File: src/rtl/prog_loader_if.sv
// Program-load bus: the inbound word stream plus the command-memory write port.
// The master modport is the word source / memory side, the slave modport is the loader.
interface prog_loader_if #(
    parameter int CMD_WIDTH      = 128,
    parameter int CMD_ADDR_WIDTH = 8,
    parameter int WORD_WIDTH     = 32
);
    logic [WORD_WIDTH-1:0]     word_in;
    logic                      word_valid;
    logic                      word_ready;
    logic                      write_prog_enable;
    logic [CMD_ADDR_WIDTH-1:0] cmd_addr;
    logic [CMD_WIDTH-1:0]      cmd_data;

    modport master (
        output word_in, word_valid,
        input  word_ready, write_prog_enable, cmd_addr, cmd_data
    );

    modport slave (
        input  word_in, word_valid,
        output word_ready, write_prog_enable, cmd_addr, cmd_data
    );
endinterface

File: src/rtl/prog_loader.sv
// Program loader: packs a stream of program words into commands (first word in
// the MSBs) and writes them to consecutive command-memory addresses while
// holding the processor in reset.
module prog_loader #(
    parameter int CMD_WIDTH      = 128,
    parameter int CMD_ADDR_WIDTH = 8,
    parameter int WORD_WIDTH     = 32
) (
    input  logic                      clk,
    input  logic                      reset,
    input  logic                      start,
    input  logic                      abort,
    input  logic [CMD_ADDR_WIDTH-1:0] base_addr,
    input  logic [CMD_ADDR_WIDTH:0]   num_cmds,
    prog_loader_if.slave              bus,
    output logic                      proc_hold,
    output logic                      busy,
    output logic                      done
);
    localparam int WPC   = CMD_WIDTH / WORD_WIDTH;
    localparam int WCW   = (WPC > 1) ? $clog2(WPC) : 1;
    localparam int CNT_W = CMD_ADDR_WIDTH + 1;

    typedef enum logic [1:0] {IDLE, LOAD, WRITE, DONE} state_t;

    state_t                    state_q;
    logic [CMD_ADDR_WIDTH-1:0] addr_q;
    logic [CNT_W-1:0]          remain_q;
    logic [WCW-1:0]            wcnt_q;
    logic [CMD_WIDTH-1:0]      pack_q;
    logic [CMD_WIDTH-1:0]      pack_d;
    logic                      we_q;
    logic [CMD_ADDR_WIDTH-1:0] cmd_addr_q;
    logic [CMD_WIDTH-1:0]      cmd_data_q;
    logic                      busy_q;
    logic                      hold_q;
    logic                      done_q;

    // Pack register after accepting the current word: older words move toward the MSBs.
    assign pack_d = (pack_q << WORD_WIDTH) | CMD_WIDTH'(bus.word_in);

    assign bus.word_ready        = (state_q == LOAD);
    assign bus.write_prog_enable = we_q;
    assign bus.cmd_addr          = cmd_addr_q;
    assign bus.cmd_data          = cmd_data_q;
    assign busy                  = busy_q;
    assign proc_hold             = hold_q;
    assign done                  = done_q;

    // Load sequencer: state, counters, packing and all registered outputs.
    always_ff @(posedge clk or negedge reset) begin
        if (!reset) begin
            state_q    <= IDLE;
            addr_q     <= '0;
            remain_q   <= '0;
            wcnt_q     <= '0;
            pack_q     <= '0;
            we_q       <= 1'b0;
            cmd_addr_q <= '0;
            cmd_data_q <= '0;
            busy_q     <= 1'b0;
            hold_q     <= 1'b0;
            done_q     <= 1'b0;
        end else begin
            case (state_q)
                IDLE: begin
                    // start beats a simultaneous abort simply because abort is not looked at here
                    done_q <= 1'b0;
                    if (start) begin
                        addr_q   <= base_addr;
                        remain_q <= num_cmds;
                        wcnt_q   <= '0;
                        if (num_cmds == '0) begin
                            state_q <= DONE;
                            done_q  <= 1'b1;
                        end else begin
                            state_q <= LOAD;
                            busy_q  <= 1'b1;
                            hold_q  <= 1'b1;
                        end
                    end
                end
                LOAD: begin
                    if (abort) begin
                        // abort wins over an accept, so a final word arriving now never produces a strobe
                        state_q <= IDLE;
                        busy_q  <= 1'b0;
                        hold_q  <= 1'b0;
                        wcnt_q  <= '0;
                    end else if (bus.word_valid) begin
                        pack_q <= pack_d;
                        if (wcnt_q == WCW'(WPC - 1)) begin
                            wcnt_q     <= '0;
                            state_q    <= WRITE;
                            we_q       <= 1'b1;
                            cmd_addr_q <= addr_q;
                            cmd_data_q <= pack_d;
                        end else begin
                            wcnt_q <= wcnt_q + WCW'(1);
                        end
                    end
                end
                WRITE: begin
                    we_q <= 1'b0;
                    if (abort) begin
                        // the registered strobe is already on the bus; abort just stops the sequence
                        state_q <= IDLE;
                        busy_q  <= 1'b0;
                        hold_q  <= 1'b0;
                    end else begin
                        addr_q   <= addr_q + CMD_ADDR_WIDTH'(1);
                        remain_q <= remain_q - CNT_W'(1);
                        if (remain_q == CNT_W'(1)) begin
                            state_q <= DONE;
                            done_q  <= 1'b1;
                            busy_q  <= 1'b0;
                            hold_q  <= 1'b0;
                        end else begin
                            state_q <= LOAD;
                        end
                    end
                end
                DONE: begin
                    done_q  <= 1'b0;
                    state_q <= IDLE;
                end
                default: begin
                    state_q <= IDLE;
                end
            endcase
        end
    end
endmodule

File: src/flat_wrapper.sv
// flat-port wrapper written by rule: the top's interface ports become plain ports
module prog_loader_flat 
#(
    parameter int CMD_WIDTH      = 128,
    parameter int CMD_ADDR_WIDTH = 8,
    parameter int WORD_WIDTH     = 32
)
  (clk, reset, start, abort, base_addr, num_cmds, proc_hold, busy, done, bus_word_in, bus_word_valid, bus_word_ready, bus_write_prog_enable, bus_cmd_addr, bus_cmd_data);
  prog_loader_if #(.CMD_WIDTH(CMD_WIDTH), .CMD_ADDR_WIDTH(CMD_ADDR_WIDTH), .WORD_WIDTH(WORD_WIDTH)) bus_i ();
  input  logic clk;
  input  logic reset;
  input  logic start;
  input  logic abort;
  input  logic [CMD_ADDR_WIDTH-1:0] base_addr;
  input  logic [CMD_ADDR_WIDTH:0] num_cmds;
  output logic proc_hold;
  output logic busy;
  output logic done;
  input wire logic [$bits(bus_i.word_in)-1:0] bus_word_in;
  input wire logic [$bits(bus_i.word_valid)-1:0] bus_word_valid;
  output wire logic [$bits(bus_i.word_ready)-1:0] bus_word_ready;
  output wire logic [$bits(bus_i.write_prog_enable)-1:0] bus_write_prog_enable;
  output wire logic [$bits(bus_i.cmd_addr)-1:0] bus_cmd_addr;
  output wire logic [$bits(bus_i.cmd_data)-1:0] bus_cmd_data;
  assign bus_i.word_in = bus_word_in;
  assign bus_i.word_valid = bus_word_valid;
  assign bus_word_ready = bus_i.word_ready;
  assign bus_write_prog_enable = bus_i.write_prog_enable;
  assign bus_cmd_addr = bus_i.cmd_addr;
  assign bus_cmd_data = bus_i.cmd_data;
  prog_loader #(.CMD_WIDTH(CMD_WIDTH), .CMD_ADDR_WIDTH(CMD_ADDR_WIDTH), .WORD_WIDTH(WORD_WIDTH)) u_core (.clk(clk), .reset(reset), .start(start), .abort(abort), .base_addr(base_addr), .num_cmds(num_cmds), .bus(bus_i), .proc_hold(proc_hold), .busy(busy), .done(done));
endmodule
File: config.mk
export PLATFORM = asap7
export DESIGN_NAME = prog_loader_flat
export DESIGN_NICKNAME = d
export VERILOG_FILES = /design/src/rtl/prog_loader_if.sv /design/src/rtl/prog_loader.sv /design/src/flat_wrapper.sv
export SDC_FILE = /design/constraint.sdc
export NUM_CORES = 1
export LEC_CHECK = 0
export ABC_AREA = 0
export BUFFER_PORTS_ARGS = -buffer_cell BUFx2_ASAP7_75t_R
export CORE_MARGIN = 2.5
export CORE_UTILIZATION = 50
export CORNER = BC
export DETAILED_ROUTE_END_ITERATION = 8
export PLACE_DENSITY = 0.8
export SLEW_MARGIN = 40
export SYNTH_ARGS = -nofsm -noshare
export SYNTH_HDL_FRONTEND = slang
export SYNTH_SLANG_ARGS = --single-unit
File: constraint.sdc
# times in ps, capacitances in fF
create_clock -name clk -period 240 [get_ports clk]
set_input_delay 24 -clock clk [delete_from_list [all_inputs] [get_ports clk]]
set_output_delay 24 -clock clk [all_outputs]
set_load 5 [all_outputs]
# Yosys cells after proc, flatten, opt, wreduce, memory -nomap -nowiden
# Cells that the tools add are included.
[word_totals]
ff_bits = 256
in_bits = 54
out_inout_bits = 141
word_cells = 80
[classes]
add_sub_neg = 3
n_eq_ne = 16
n_mux = 34
n_bitwise = 2
n_reduce_logical = 15
[op_table]
columns = ["cell", "count"]
rows = [
  ["128-bit by 32-bit bitwise OR with 128-bit output", 1],
  ["2-bit 2-to-1 mux", 11],
  ["9-bit 2-to-1 mux", 2],
  ["9-bit one-hot mux with 2 select lines", 1],
  ["8-bit 2-to-1 mux", 2],
  ["8-bit one-hot mux with 2 select lines", 1],
  ["3-bit AND reduction", 5],
  ["1-bit 2-to-1 mux", 12],
  ["2-bit != test, second input constant", 6],
  ["9-bit by 1-bit equality test with 1-bit output, second input constant", 1],
  ["9-bit logical NOT", 1],
  ["9-bit by 1-bit subtractor with 9-bit output, second input constant", 1],
  ["8-bit by 1-bit adder with 8-bit output, second input constant", 1],
  ["2-bit one-hot mux with 4 select lines", 1],
  ["4-bit AND reduction", 2],
  ["2-bit equality test, second input constant", 3],
  ["3-bit by 2-bit != test with 1-bit output, second input constant", 2],
  ["1-bit one-hot mux with 3 select lines", 2],
  ["2-bit nonzero test", 3],
  ["3-bit nonzero test", 2],
  ["5-bit AND reduction", 1],
  ["2-bit by 1-bit != test with 1-bit output, second input constant", 2],
  ["2-bit one-hot mux with 2 select lines", 1],
  ["3-bit != test, second input constant", 1],
  ["other kinds (5)", 5],
]

# Depth between registers and ports, before layout
# Gate-level depths: netlist (run 1).
[logic_depth]
ltp_word = 5
depth_mapped = 7
ltp_nobuf = 4

# Worst setup path after synthesis (run 1)
# OpenSTA, ideal clock, no wires.
[synth_timing]
kind = "flip-flop to flip-flop"
startpoint = "reg u_core.addr_q[1]"
endpoint = "reg u_core.addr_q[7]"
setup_time_ps = 14.7
arrival_time_ps = 159.4
t_required_ps = 225.3
slack_ps = 65.9
path_stages_with_launch = 5
path_buffers = 0
synth_period_minus_slack_ps = 174.1
cell_sequence = "DFFASRHQNx1 OR4x2 OR5x1 OAI22x1 AO22x2"
[synth_via]
elab_chain_len = 3
[synth_rtl]
columns = ["item", "line", "text"]
rows = [
  ["from (decl)", "prog_loader.sv:27", "logic [CMD_ADDR_WIDTH-1:0] addr_q;"],
  ["from (signal assigned)", "prog_loader.sv:70", "addr_q <= base_addr;"],
  ["from (signal assigned)", "prog_loader.sv:111", "addr_q <= addr_q + CMD_ADDR_WIDTH'(1);"],
  ["8-bit by 1-bit adder with 8-bit output", "prog_loader.sv:111", ""],
  ["8-bit 2-to-1 mux", "prog_loader.sv:105", "if (abort) begin"],
  ["8-bit one-hot mux with 2 select lines", "prog_loader.sv:65", "case (state_q)"],
]
# No other way between the ends. The select of a mux whose other input is x is not followed.
# A chain may end at the register's enable or synchronous reset.

# Worst setup path after layout (run 1)
[layout_timing]
startpoint = "reg u_core.state_q[0]"
endpoint = "reg u_core.pack_q[23]"
[layout_via]
elab_chain_len = 2
[layout_rtl]
columns = ["item", "line", "text"]
rows = [
  ["from (decl)", "prog_loader.sv:26", "state_t state_q;"],
  ["from (signal assigned)", "prog_loader.sv:53", "state_q <= IDLE;"],
  ["from (signal assigned)", "prog_loader.sv:74", "state_q <= DONE;"],
  ["from (signal assigned)", "prog_loader.sv:77", "state_q <= LOAD;"],
  ["2-bit by 1-bit equality test with 1-bit output", "prog_loader.sv:65", ""],
  ["3-bit AND reduction (no source line)", "-", ""],
  ["to (signal assigned)", "prog_loader.sv:91", "pack_q <= pack_d;"],
  ["to (decl)", "prog_loader.sv:30", "logic [CMD_WIDTH-1:0] pack_q;"],
]
# No other way between the ends.

==> results.txt, run 1 <==
max frequency = 4420 MHz
pin count of the biggest net entering global routing = 58
top-count cell post-synth = DFFASRHQNx1
PortBufs = 194
prevailing post-synth register cell = DFFASRHQNx1
share of cells above drive strength 1 = 40.8%
clock buffer depth = 3
post-synth cell types = 34
Post-CTS Setup Bufs = 0
htree depth = 1
Core Box Area = 330 um^2
Leak = 111 nW
global route total overflow = 0
commonest cells in the synthesized netlist = DFFASRHQNx1, INVx1, NAND2x1, OA21x2, AND2x2
CP Capture Type = flip-flop
filler instances = 1524
worst hold slack = 5.76 ps
Synth Register Bits = 256
initial core utilization = 50.8%
Root Driver = BUFx4
Pwr Density = 27100 mW/mm^2
first-pass GRT wire length = 6010 um
post-synthesis instance area = 168 um^2
row count = 67
Vias/cell = 6.33
total I/O pin count = 195
CP max FO = 57
WL M3 = 1850 um
data required time of the worst path = 310 ps
die width = 23.3 um
worst path arrival time = 297 ps
fin. max-slew vios = 0
Mean Syn Cell Area = 0.157 um^2
Final Skew = 5.69 ps
setup_tns = 0 ps
drt wl/cell = 2.04 um
Pre-antenna DRT Iters = 4
synth top area cells = DFFASRHQNx1, OA21x2, NAND2x1, AND2x2, AOI21x1
Flop pwr share = 42.9%
fin crit share = 94.3%
clock-pin slew on the worst setup and hold paths = 13 ps
post_cts resized = 0
Internal = 0.00382 W
dpl hpwl = 2640 um
outcome = finished, final reports clean
die span in y = 23.3 um
CTS tree = done
Worst slew margin = 65.1%
share of the synthesized area in the top cell type = 57.8%
wire length on M2 = 1280 um
Clk pwr share = 24.4%
1st-iter DRT viols = 407
register area share after synthesis = 57.8%
M4 Wirelength = 530 um
Startpoint Class = flip-flop
cell taking the most area after synthesis = DFFASRHQNx1
Hold Crit Class = primary input to flip-flop
Peak VDD IR = 6.56 mV
Skew-Pair Late Insertion Delay = 75 ps
Post-Synthesis Cells = 1066
Comb pwr share = 32.7%
yosys warns = 1
Net Sw Frac = 35.1%
max-cap violations = 0
Detailed Route WL = 3810 um
WS Path Type = flip-flop to flip-flop
Pwr Total = 0.00589 W
Net Switching = 0.00207 W
Tmin final = 226 ps
pre-CTS setup slack = 41.2 ps
area delta synth->final = 29.8%
antenna-violating nets left = 0
All-Layer GR Usage = 8.45%
vias in the first global route = 11.2k
nets = 1769
final estimated routing congestion in global placement = 0.570
DIE AREA = 544 um^2
RSZ-0062 raised after global routing = false
antenna cells = 0
asr flop ratio synth = 100%
Final Hold Fails = 0
CTS Sinks = 256
Setup-failing EPs final = 0
Least-Margin Pin Slew = 112 ps
DR DRC count = 0
setup ws final = 13.7 ps
total CTS buffers = 29
Post-CTS Hold Buffers = 195
vias after detailed routing = 11.8k
==> critical path, cell delays in order (launching register included) <==
cell	delay [ps]
DFFASRHQNx1	56
INVx4	15
AND4x2	37
BUFx24	24
NOR2x1	19
AO21x1	19
BUFx2	14
==> layout make-up <==
class | instances | area (um^2) | share of cell area [%]
tie | 256 | 11.2 | 5.14
sequential | 256 | 97.0 | 44.5
timing repair buffer | 427 | 33.3 | 15.3
clock buffer | 51 | 8.16 | 3.75
clock inverter | 2 | 0.146 | 0.0669
multi-input combinational | 586 | 57.1 | 26.2
inverter | 159 | 7.01 | 3.22
tap | 134 | 3.91 | 1.79
==> placed cells by master (no fill, tap or decap), drive strengths merged <==
cell type,Yosys,layout
NAND3,2,2
OA211,5,5
AND2,100,100
TIEHI,1,256
OAI22,3,3
BUF,64,478
AO21,77,77
AO22,13,13
DFFASRHQN,256,256
OR2,6,6
AOI21,68,68
OA21,111,111
OAI21,7,7
INV,159,161
AND5,2,2
AOI22,2,2
AO32,1,1
AND4,9,9
NAND2,113,113
AND3,7,7
NOR3,2,2
NOR2,36,36
OR3,12,12
OR5,2,2
AO221,2,2
OR4,6,6
==> path summary, 6_finish.rpt <==
path	slack, ps	from	cells after the start	end
worst max-delay path	14	u_core.state_q[0]	6	u_core.pack_q[23]
worst min-delay path	6	start	5	u_core.done
worst max register to register	14	u_core.state_q[0]	6	u_core.pack_q[23]
worst min register to register	41	u_core.pack_q[78]	1	u_core.pack_q[78]
max in group asynchronous	160	reset	8	u_core.state_q[1]
min in group asynchronous	11	reset	6	u_core.bus.cmd_data[110]
==> registers in the layout (all words and copies together), names as in the netlist <==
name                          cells
u_core.wcnt_q                     2
u_core.pack_q                    96
u_core.bus.cmd_addr               8
u_core.busy                       1
u_core.bus.cmd_data             128
u_core.done                       1
u_core.bus.write_prog_enable      1
u_core.state_q                    2
u_core.addr_q                     8
u_core.remain_q                   9
==> cells by family after synthesis <==
logic type | count (synthesis) | share of synthesized area (%)
flip-flops | 256 | 57.8
buffers and inverters | 223 | 8.13
other | 1 | 0.0261
AND/OR/NAND/NOR | 297 | 16.0
AO/OA/AOI/OAI | 289 | 18.0
==> through the flow <==
step / util [%] / instance area, um^2 / instances
after floorplan: - / 179 / 1321
after global placement: 59.0 / 195 / 1621
after detailed placement: 59.0 / 195 / 1621
after CTS: 65.8 / 217 / 1869
after global routing: 66.0 / 218 / 1871
final: 66.0 / 218 / 1871
==> power groups by stage <==
stage | combinational (W) | sequential (W) | clock, W
after global routing | 0.00202 | 0.00256 | 0.00150
final | 0.00193 | 0.00253 | 0.00144
after detailed placement | 0.00172 | 0.00256 | 0
after CTS | 0.00192 | 0.00253 | 0.00144
after floorplan | 0.00142 | 0.00247 | 0
after global placement | 0.00169 | 0.00255 | 0
==> metal layers <==
| layer | vias to the layer above | global-route usage, % | part of all wire, % |
|---|---|---|---|
| M7 | - | 0 | 0 |
| M6 | 0 | 0 | 0 |
| M5 | 0 | 1.84 | 3.9 |
| M4 | 145 | 3.48 | 14 |
| M3 | 829 | 17.2 | 49 |
| M2 | 6450 | 18.7 | 34 |
| M1 | 4419 | - | - |
No activity file was read; power rests on OpenSTA's default activity.
==> inputs of run 2 (changes only) <==
--- a/config.mk
+++ b/config.mk
@@ -6,10 +6,11 @@
 export NUM_CORES = 1
 export LEC_CHECK = 0
 export ABC_AREA = 0
-export BUFFER_PORTS_ARGS = -buffer_cell BUFx2_ASAP7_75t_R
+export BUFFER_PORTS_ARGS = -buffer_cell BUFx4_ASAP7_75t_R
 export CORE_MARGIN = 2.5
 export CORE_UTILIZATION = 50
 export CORNER = BC
+export CTS_BUF_LIST = BUFx2_ASAP7_75t_R BUFx4_ASAP7_75t_R BUFx8_ASAP7_75t_R
 export DETAILED_ROUTE_END_ITERATION = 8
 export PLACE_DENSITY = 0.8
 export SLEW_MARGIN = 40
==> run 2 against run 1 <==
Clock skew grew 0.98 ps. Clock power is 15% lower. Via count is 2.9% lower. Global-route usage down 0.27 points. Sequential share of layout area is 0.051 points lower. Clock-buffer cell count shrank 9.
==> results.txt, run 2 (synthesized netlist as in run 1, its figures left out) <==
grt M2 use = 18.2% (was 18.7%)
WS Path Type = flip-flop to flip-flop (unchanged)
filler instances = 1587 (was 1524)
Startpoint Class = flip-flop (unchanged)
M4 GRT Util = 3.61% (was 3.48%)
initial core utilization = 50.8% (unchanged)
crit path from = u_core.state_q[0] (unchanged)
Least-Margin Pin Slew = 110 ps (was 112 ps)
Peak VDD IR = 6.19 mV (was 6.56 mV)
Pwr Density = 26400 mW/mm^2 (was 27100 mW/mm^2)
GRT Max-Usage Layer = M2 (unchanged)
Detailed Route WL = 3670 um (was 3810 um)
worst path arrival time = 287 ps (was 297 ps)
Vias/cell = 6.34 (was 6.33)
clock buffer depth = 3 (unchanged)
Post-CTS Setup Bufs = 0 (unchanged)
fin crit share = 92.9% (was 94.3%)
final estimated routing congestion in global placement = 0.552 (was 0.570)
CTS Sinks = 256 (unchanged)
post_cts resized = 0 (unchanged)
max reg flops = 128 (unchanged)
nets = 1716 (was 1769)
DIE AREA = 544 um^2 (unchanged)
Pre-antenna DRT Iters = 5 (was 4)
CP Capture Type = flip-flop (unchanged)
Root Driver = BUFx4 (unchanged)
RSZ-0062 raised after global routing = false (unchanged)
drt wl/cell = 2.02 um (was 2.04 um)
FF-to-FF Start = u_core.state_q[0] (unchanged)
global route total overflow = 0 (unchanged)
All-Layer GR Usage = 8.19% (was 8.45%)
commonest cells after routing, fill and taps aside = DFFASRHQNx1, TIEHIx1, BUFx4 (was BUFx2, DFFASRHQNx1, TIEHIx1)
register area = 97.0 um^2 (unchanged)
Net Switching = 0.00204 W (was 0.00207 W)
fin. max-slew vios = 0 (unchanged)
CP max FO = 57 (unchanged)
clock-pin slew on the worst setup and hold paths = 12 ps (was 13 ps)
Internal = 0.00371 W (was 0.00382 W)
Flop pwr share = 43.9% (was 42.9%)
vias in the first global route = 10.7k (was 11.2k)
Final Skew = 6.67 ps (was 5.69 ps)
Clk pwr share = 21.3% (was 24.4%)
total CTS buffers = 29 (unchanged)
worst hold slack = 5.03 ps (was 5.76 ps)
outcome = finished, final reports clean (unchanged)
Pwr Total = 0.00575 W (was 0.00589 W)
dpl hpwl = 2610 um (was 2640 um)
M4 Wirelength = 470 um (was 530 um)
setup_tns = 0 ps (unchanged)
htree depth = 1 (unchanged)
CTS tree = done (unchanged)
PortBufs = 194 (unchanged)
Hold Crit Class = primary input to flip-flop (unchanged)
pin count of the biggest net entering global routing = 59 (was 58)
max frequency = 4480 MHz (was 4420 MHz)
max-cap violations = 0 (unchanged)
share of cells above drive strength 1 = 38.8% (was 40.8%)
die span in y = 23.3 um (unchanged)
antenna cells = 0 (unchanged)
total I/O pin count = 195 (unchanged)
Core Box Area = 330 um^2 (unchanged)
data required time of the worst path = 304 ps (was 310 ps)
die width = 23.3 um (unchanged)
Comb pwr share = 34.7% (was 32.7%)
row count = 67 (unchanged)
post-layout util = 66.1% (was 66.0%)
Final Hold Fails = 0 (unchanged)
WL M3 = 1760 um (was 1850 um)
Setup-failing EPs final = 0 (unchanged)
first-pass GRT wire length = 5830 um (was 6010 um)
antenna-violating nets left = 0 (unchanged)
Worst slew margin = 65.5% (was 65.1%)
Skew-Pair Late Insertion Delay = 75 ps (about the same)
DR DRC count = 0 (unchanged)
GR Util M3 = 16.3% (was 17.2%)
Net Sw Frac = 35.5% (was 35.1%)
vias after detailed routing = 11.5k (was 11.8k)
area of the multi-input gates = 57.1 um^2 (unchanged)
HP Start = bus_word_in[7] (was start)
area delta synth->final = 30.0% (was 29.8%)
1st-iter DRT viols = 262 (was 407)
Tmin final = 223 ps (was 226 ps)
wire length on M2 = 1280 um (about the same)
Leak = 114 nW (was 111 nW)
[run 2: area by class of cell]
cell class | instances | share of cell area, %
Tap cell | 134 | 1.79
Clock inverter | 7 | 0.214
Inverter | 159 | 3.22
Multi-Input combinational cell | 586 | 26.2
Sequential cell | 256 | 44.5
Tie cell | 256 | 5.13
Clock buffer | 42 | 2.89
Timing Repair Buffer | 374 | 16.1
[run 2: power by group through the flow]
stage	Sequential [W]	Combinational, W	Clock [W]
after detailed placement	0.00256	0.00183	0
after floorplan	0.00247	0.00142	0
after global placement	0.00255	0.00180	0
after global routing	0.00256	0.00209	0.00129
after CTS	0.00253	0.00200	0.00124
final	0.00253	0.00200	0.00123
[run 2: worst max-delay path, cell delays in order, from the launching register on]
cell and delay, ps:
DFFASRHQNx1 55, INVx4 15, AND4x2 44, BUFx24 28, AND2x2 29, AOI21x1 7
[run 2: final timing paths]
check	cells after the start	slack (ps)	to
worst min register to register	1	39	u_core.remain_q[6]
worst min-delay path	5	5	u_core.bus.cmd_data[7]
worst max-delay path	5	17	u_core.pack_q[82]
max in group asynchronous	7	143	u_core.bus.cmd_data[27]
min in group asynchronous	5	6	u_core.bus.cmd_data[107]
worst max register to register	5	17	u_core.pack_q[82]
[run 2: metal layers]
metal	up-vias	share of wire (%)
M3	747	48
M5	0	4.1
M1	4309	-
M6	0	0
M7	-	0
M2	6296	35
M4	145	13
[run 2: timing repair]
| item | CTS | global route |
|---|---|---|
| setup endpoints to repair | 0 | 0 |
| hold endpoints to repair | 145 | 4 |
| hold buffers | 146 | 3 |
[run 2: through the flow]
stage	setup WS, ps	instance area (um^2)	cells
5_1_grt	17.1	218	1814
3_3_place_gp	41.9	200	1614
6_report	16.9	218	1814
2_1_floorplan	65.9	179	1321
3_5_place_dp	37.9	200	1614
4_1_cts	24.0	217	1809
==> inputs of run 3 (changes only) <==
--- a/config.mk
+++ b/config.mk
@@ -8,11 +8,11 @@
 export ABC_AREA = 0
 export BUFFER_PORTS_ARGS = -buffer_cell BUFx4_ASAP7_75t_R
 export CORE_MARGIN = 2.5
-export CORE_UTILIZATION = 50
+export CORE_UTILIZATION = 35
 export CORNER = BC
 export CTS_BUF_LIST = BUFx2_ASAP7_75t_R BUFx4_ASAP7_75t_R BUFx8_ASAP7_75t_R
 export DETAILED_ROUTE_END_ITERATION = 8
-export PLACE_DENSITY = 0.8
+export PLACE_DENSITY = 0.62
 export SLEW_MARGIN = 40
 export SYNTH_ARGS = -nofsm -noshare
 export SYNTH_HDL_FRONTEND = slang
==> run 3 against run 2 <==
Register-to-register slack gained 3 ps. Clock power grew 11%. Global-route usage shrank 2.0 points. Via count shrank 1.5%. Non-clock buffer count shrank 8. Combinational power shrank 3%. Largest cell class unchanged.
==> results.txt, run 3 (synthesized netlist as in run 1, its figures left out) <==
filler instances = 2441 (was 1587)
vias after detailed routing = 11.3k (was 11.5k)
Pwr Density = 26600 mW/mm^2 (was 26400 mW/mm^2)
Root Driver = BUFx8 (was BUFx4)
Tmin final = 220 ps (was 223 ps)
Post-Layout Inst Area = 219 um^2 (was 218 um^2)
max-cap violations = 0 (unchanged)
DR DRC count = 0 (unchanged)
data required time of the worst path = 289 ps (was 304 ps)
dpl hpwl = 2760 um (was 2610 um)
Skew-Pair Late Insertion Delay = 66 ps (was 75 ps)
die width = 26.9 um (was 23.3 um)
htree depth = 1 (unchanged)
clock buffer depth = 3 (unchanged)
nets = 1709 (was 1716)
antenna cells = 0 (unchanged)
share of cells above drive strength 1 = 38.7% (was 38.8%)
Detailed Route WL = 3820 um (was 3670 um)
CTS Sinks = 256 (unchanged)
outcome = finished, final reports clean (unchanged)
WS Path Type = flip-flop to flip-flop (unchanged)
drt wl/cell = 2.08 um (was 2.02 um)
row count = 80 (was 67)
total I/O pin count = 195 (unchanged)
CP Capture Type = flip-flop (unchanged)
area delta synth->final = 30.4% (was 30.0%)
Startpoint Class = flip-flop (unchanged)
RSZ-0062 raised after global routing = false (unchanged)
Pre-antenna DRT Iters = 4 (was 5)
commonest cells after routing, fill and taps aside = DFFASRHQNx1, TIEHIx1, BUFx4 (unchanged)
total CTS buffers = 30 (was 29)
Setup-failing EPs final = 0 (unchanged)
global route total overflow = 0 (unchanged)
final estimated routing congestion in global placement = 0.524 (was 0.552)
1st-iter DRT viols = 210 (was 262)
Final Skew = 3.98 ps (was 6.67 ps)
setup_tns = 0 ps (unchanged)
initial core utilization = 35.6% (was 50.8%)
CP max FO = 56 (was 57)
Final Hold Fails = 0 (unchanged)
Core Box Area = 471 um^2 (was 330 um^2)
fin crit share = 91.5% (was 92.9%)
Hold Crit Class = primary input to flip-flop (unchanged)
PortBufs = 194 (unchanged)
Post-CTS Setup Bufs = 0 (unchanged)
fin. max-slew vios = 0 (unchanged)
Worst slew margin = 64.1% (was 65.5%)
Least-Margin Pin Slew = 115 ps (was 110 ps)
pin count of the biggest net entering global routing = 57 (was 59)
antenna-violating nets left = 0 (unchanged)
post-place instance area = 201 um^2 (was 200 um^2)
Leak = 114 nW (about the same)
Peak VDD IR = 9.04 mV (was 6.19 mV)
All-Layer GR Usage = 6.23% (was 8.19%)
max frequency = 4550 MHz (was 4480 MHz)
DIE AREA = 723 um^2 (was 544 um^2)
first-pass GRT wire length = 5910 um (was 5830 um)
CTS tree = done (unchanged)
vias in the first global route = 10.5k (was 10.7k)
clock-pin slew on the worst setup and hold paths = 12 ps (about the same)
Vias/cell = 6.16 (was 6.34)
die span in y = 26.9 um (was 23.3 um)
worst path arrival time = 269 ps (was 287 ps)
max reg flops = 128 (unchanged)
## run 3: power by group
part	switching [W]	internal [W]	total, W
sequential	0.000479	0.00205	0.00253
combinational	0.000987	0.000956	0.00194
clock	0.000578	0.000777	0.00136
total	0.00204	0.00379	0.00583
## run 3: cell type report
class	instances	area (um^2)	area share [%]
sequential	256	97.0	44.4
tap	160	4.67	2.13
multi-input combinational	586	57.1	26.1
inverter	159	7.01	3.21
clock inverter	4	0.262	0.120
timing repair buffer	366	34.0	15.5
clock buffer	52	7.57	3.46
tie	256	11.2	5.12
## run 3: stage by stage
step / utilization (%) / setup WS [ps] / hold WS (ps) / instances / total power [W]
floorplan: - / 65.9 / 7.10 / 1321 / 0.00389
global placement: 42.6 / 31.9 / 38.1 / 1649 / 0.00438
detailed placement: 42.6 / 29.8 / 38.0 / 1649 / 0.00440
CTS: 46.3 / 24.5 / 0.151 / 1835 / 0.00587
global route: 46.4 / 12.6 / 0.198 / 1839 / 0.00605
finish: 46.4 / 20.3 / 3.72 / 1839 / 0.00583
## run 3: path summary, 6_finish.rpt
| kind | startpoint | end | slack (ps) | cells past startpoint |
|---|---|---|---|---|
| worst max-delay path | u_core.state_q[0] | u_core.bus.cmd_data[11] | 20 | 5 |
| worst min-delay path | bus_word_in[11] | u_core.pack_q[11] | 4 | 4 |
| worst max register to register | u_core.state_q[0] | u_core.bus.cmd_data[11] | 20 | 5 |
| worst min register to register | u_core.remain_q[8] | u_core.remain_q[8] | 38 | 1 |
| max in group asynchronous | reset | u_core.bus.cmd_data[99] | 171 | 5 |
| min in group asynchronous | reset | u_core.pack_q[44] | 7 | 4 |
## run 3: metal layers
metal  GRT usage (%)  vias to the layer above  routed length (um)
M1                 -                     4301                   -
M7                 0                        -                   0
M6                 0                        0                   0
M2              14.2                     6342                1530
M4              2.63                      153                 373
M3              11.9                      529                1730
M5              1.95                        0                 189
## run 3: repair_timing
action	in CTS	in global routing
hold buffers	130	2
resized for setup	0	0
setup endpoints to repair	0	0
endpoints found under the hold margin	140	2
## run 3: critical path: stages, from the launching register on
cell and delay, ps:
DFFASRHQNx1 57, INVx4 16, AND5x2 32, BUFx6f 23
AND2x2 28, AO21x1 12
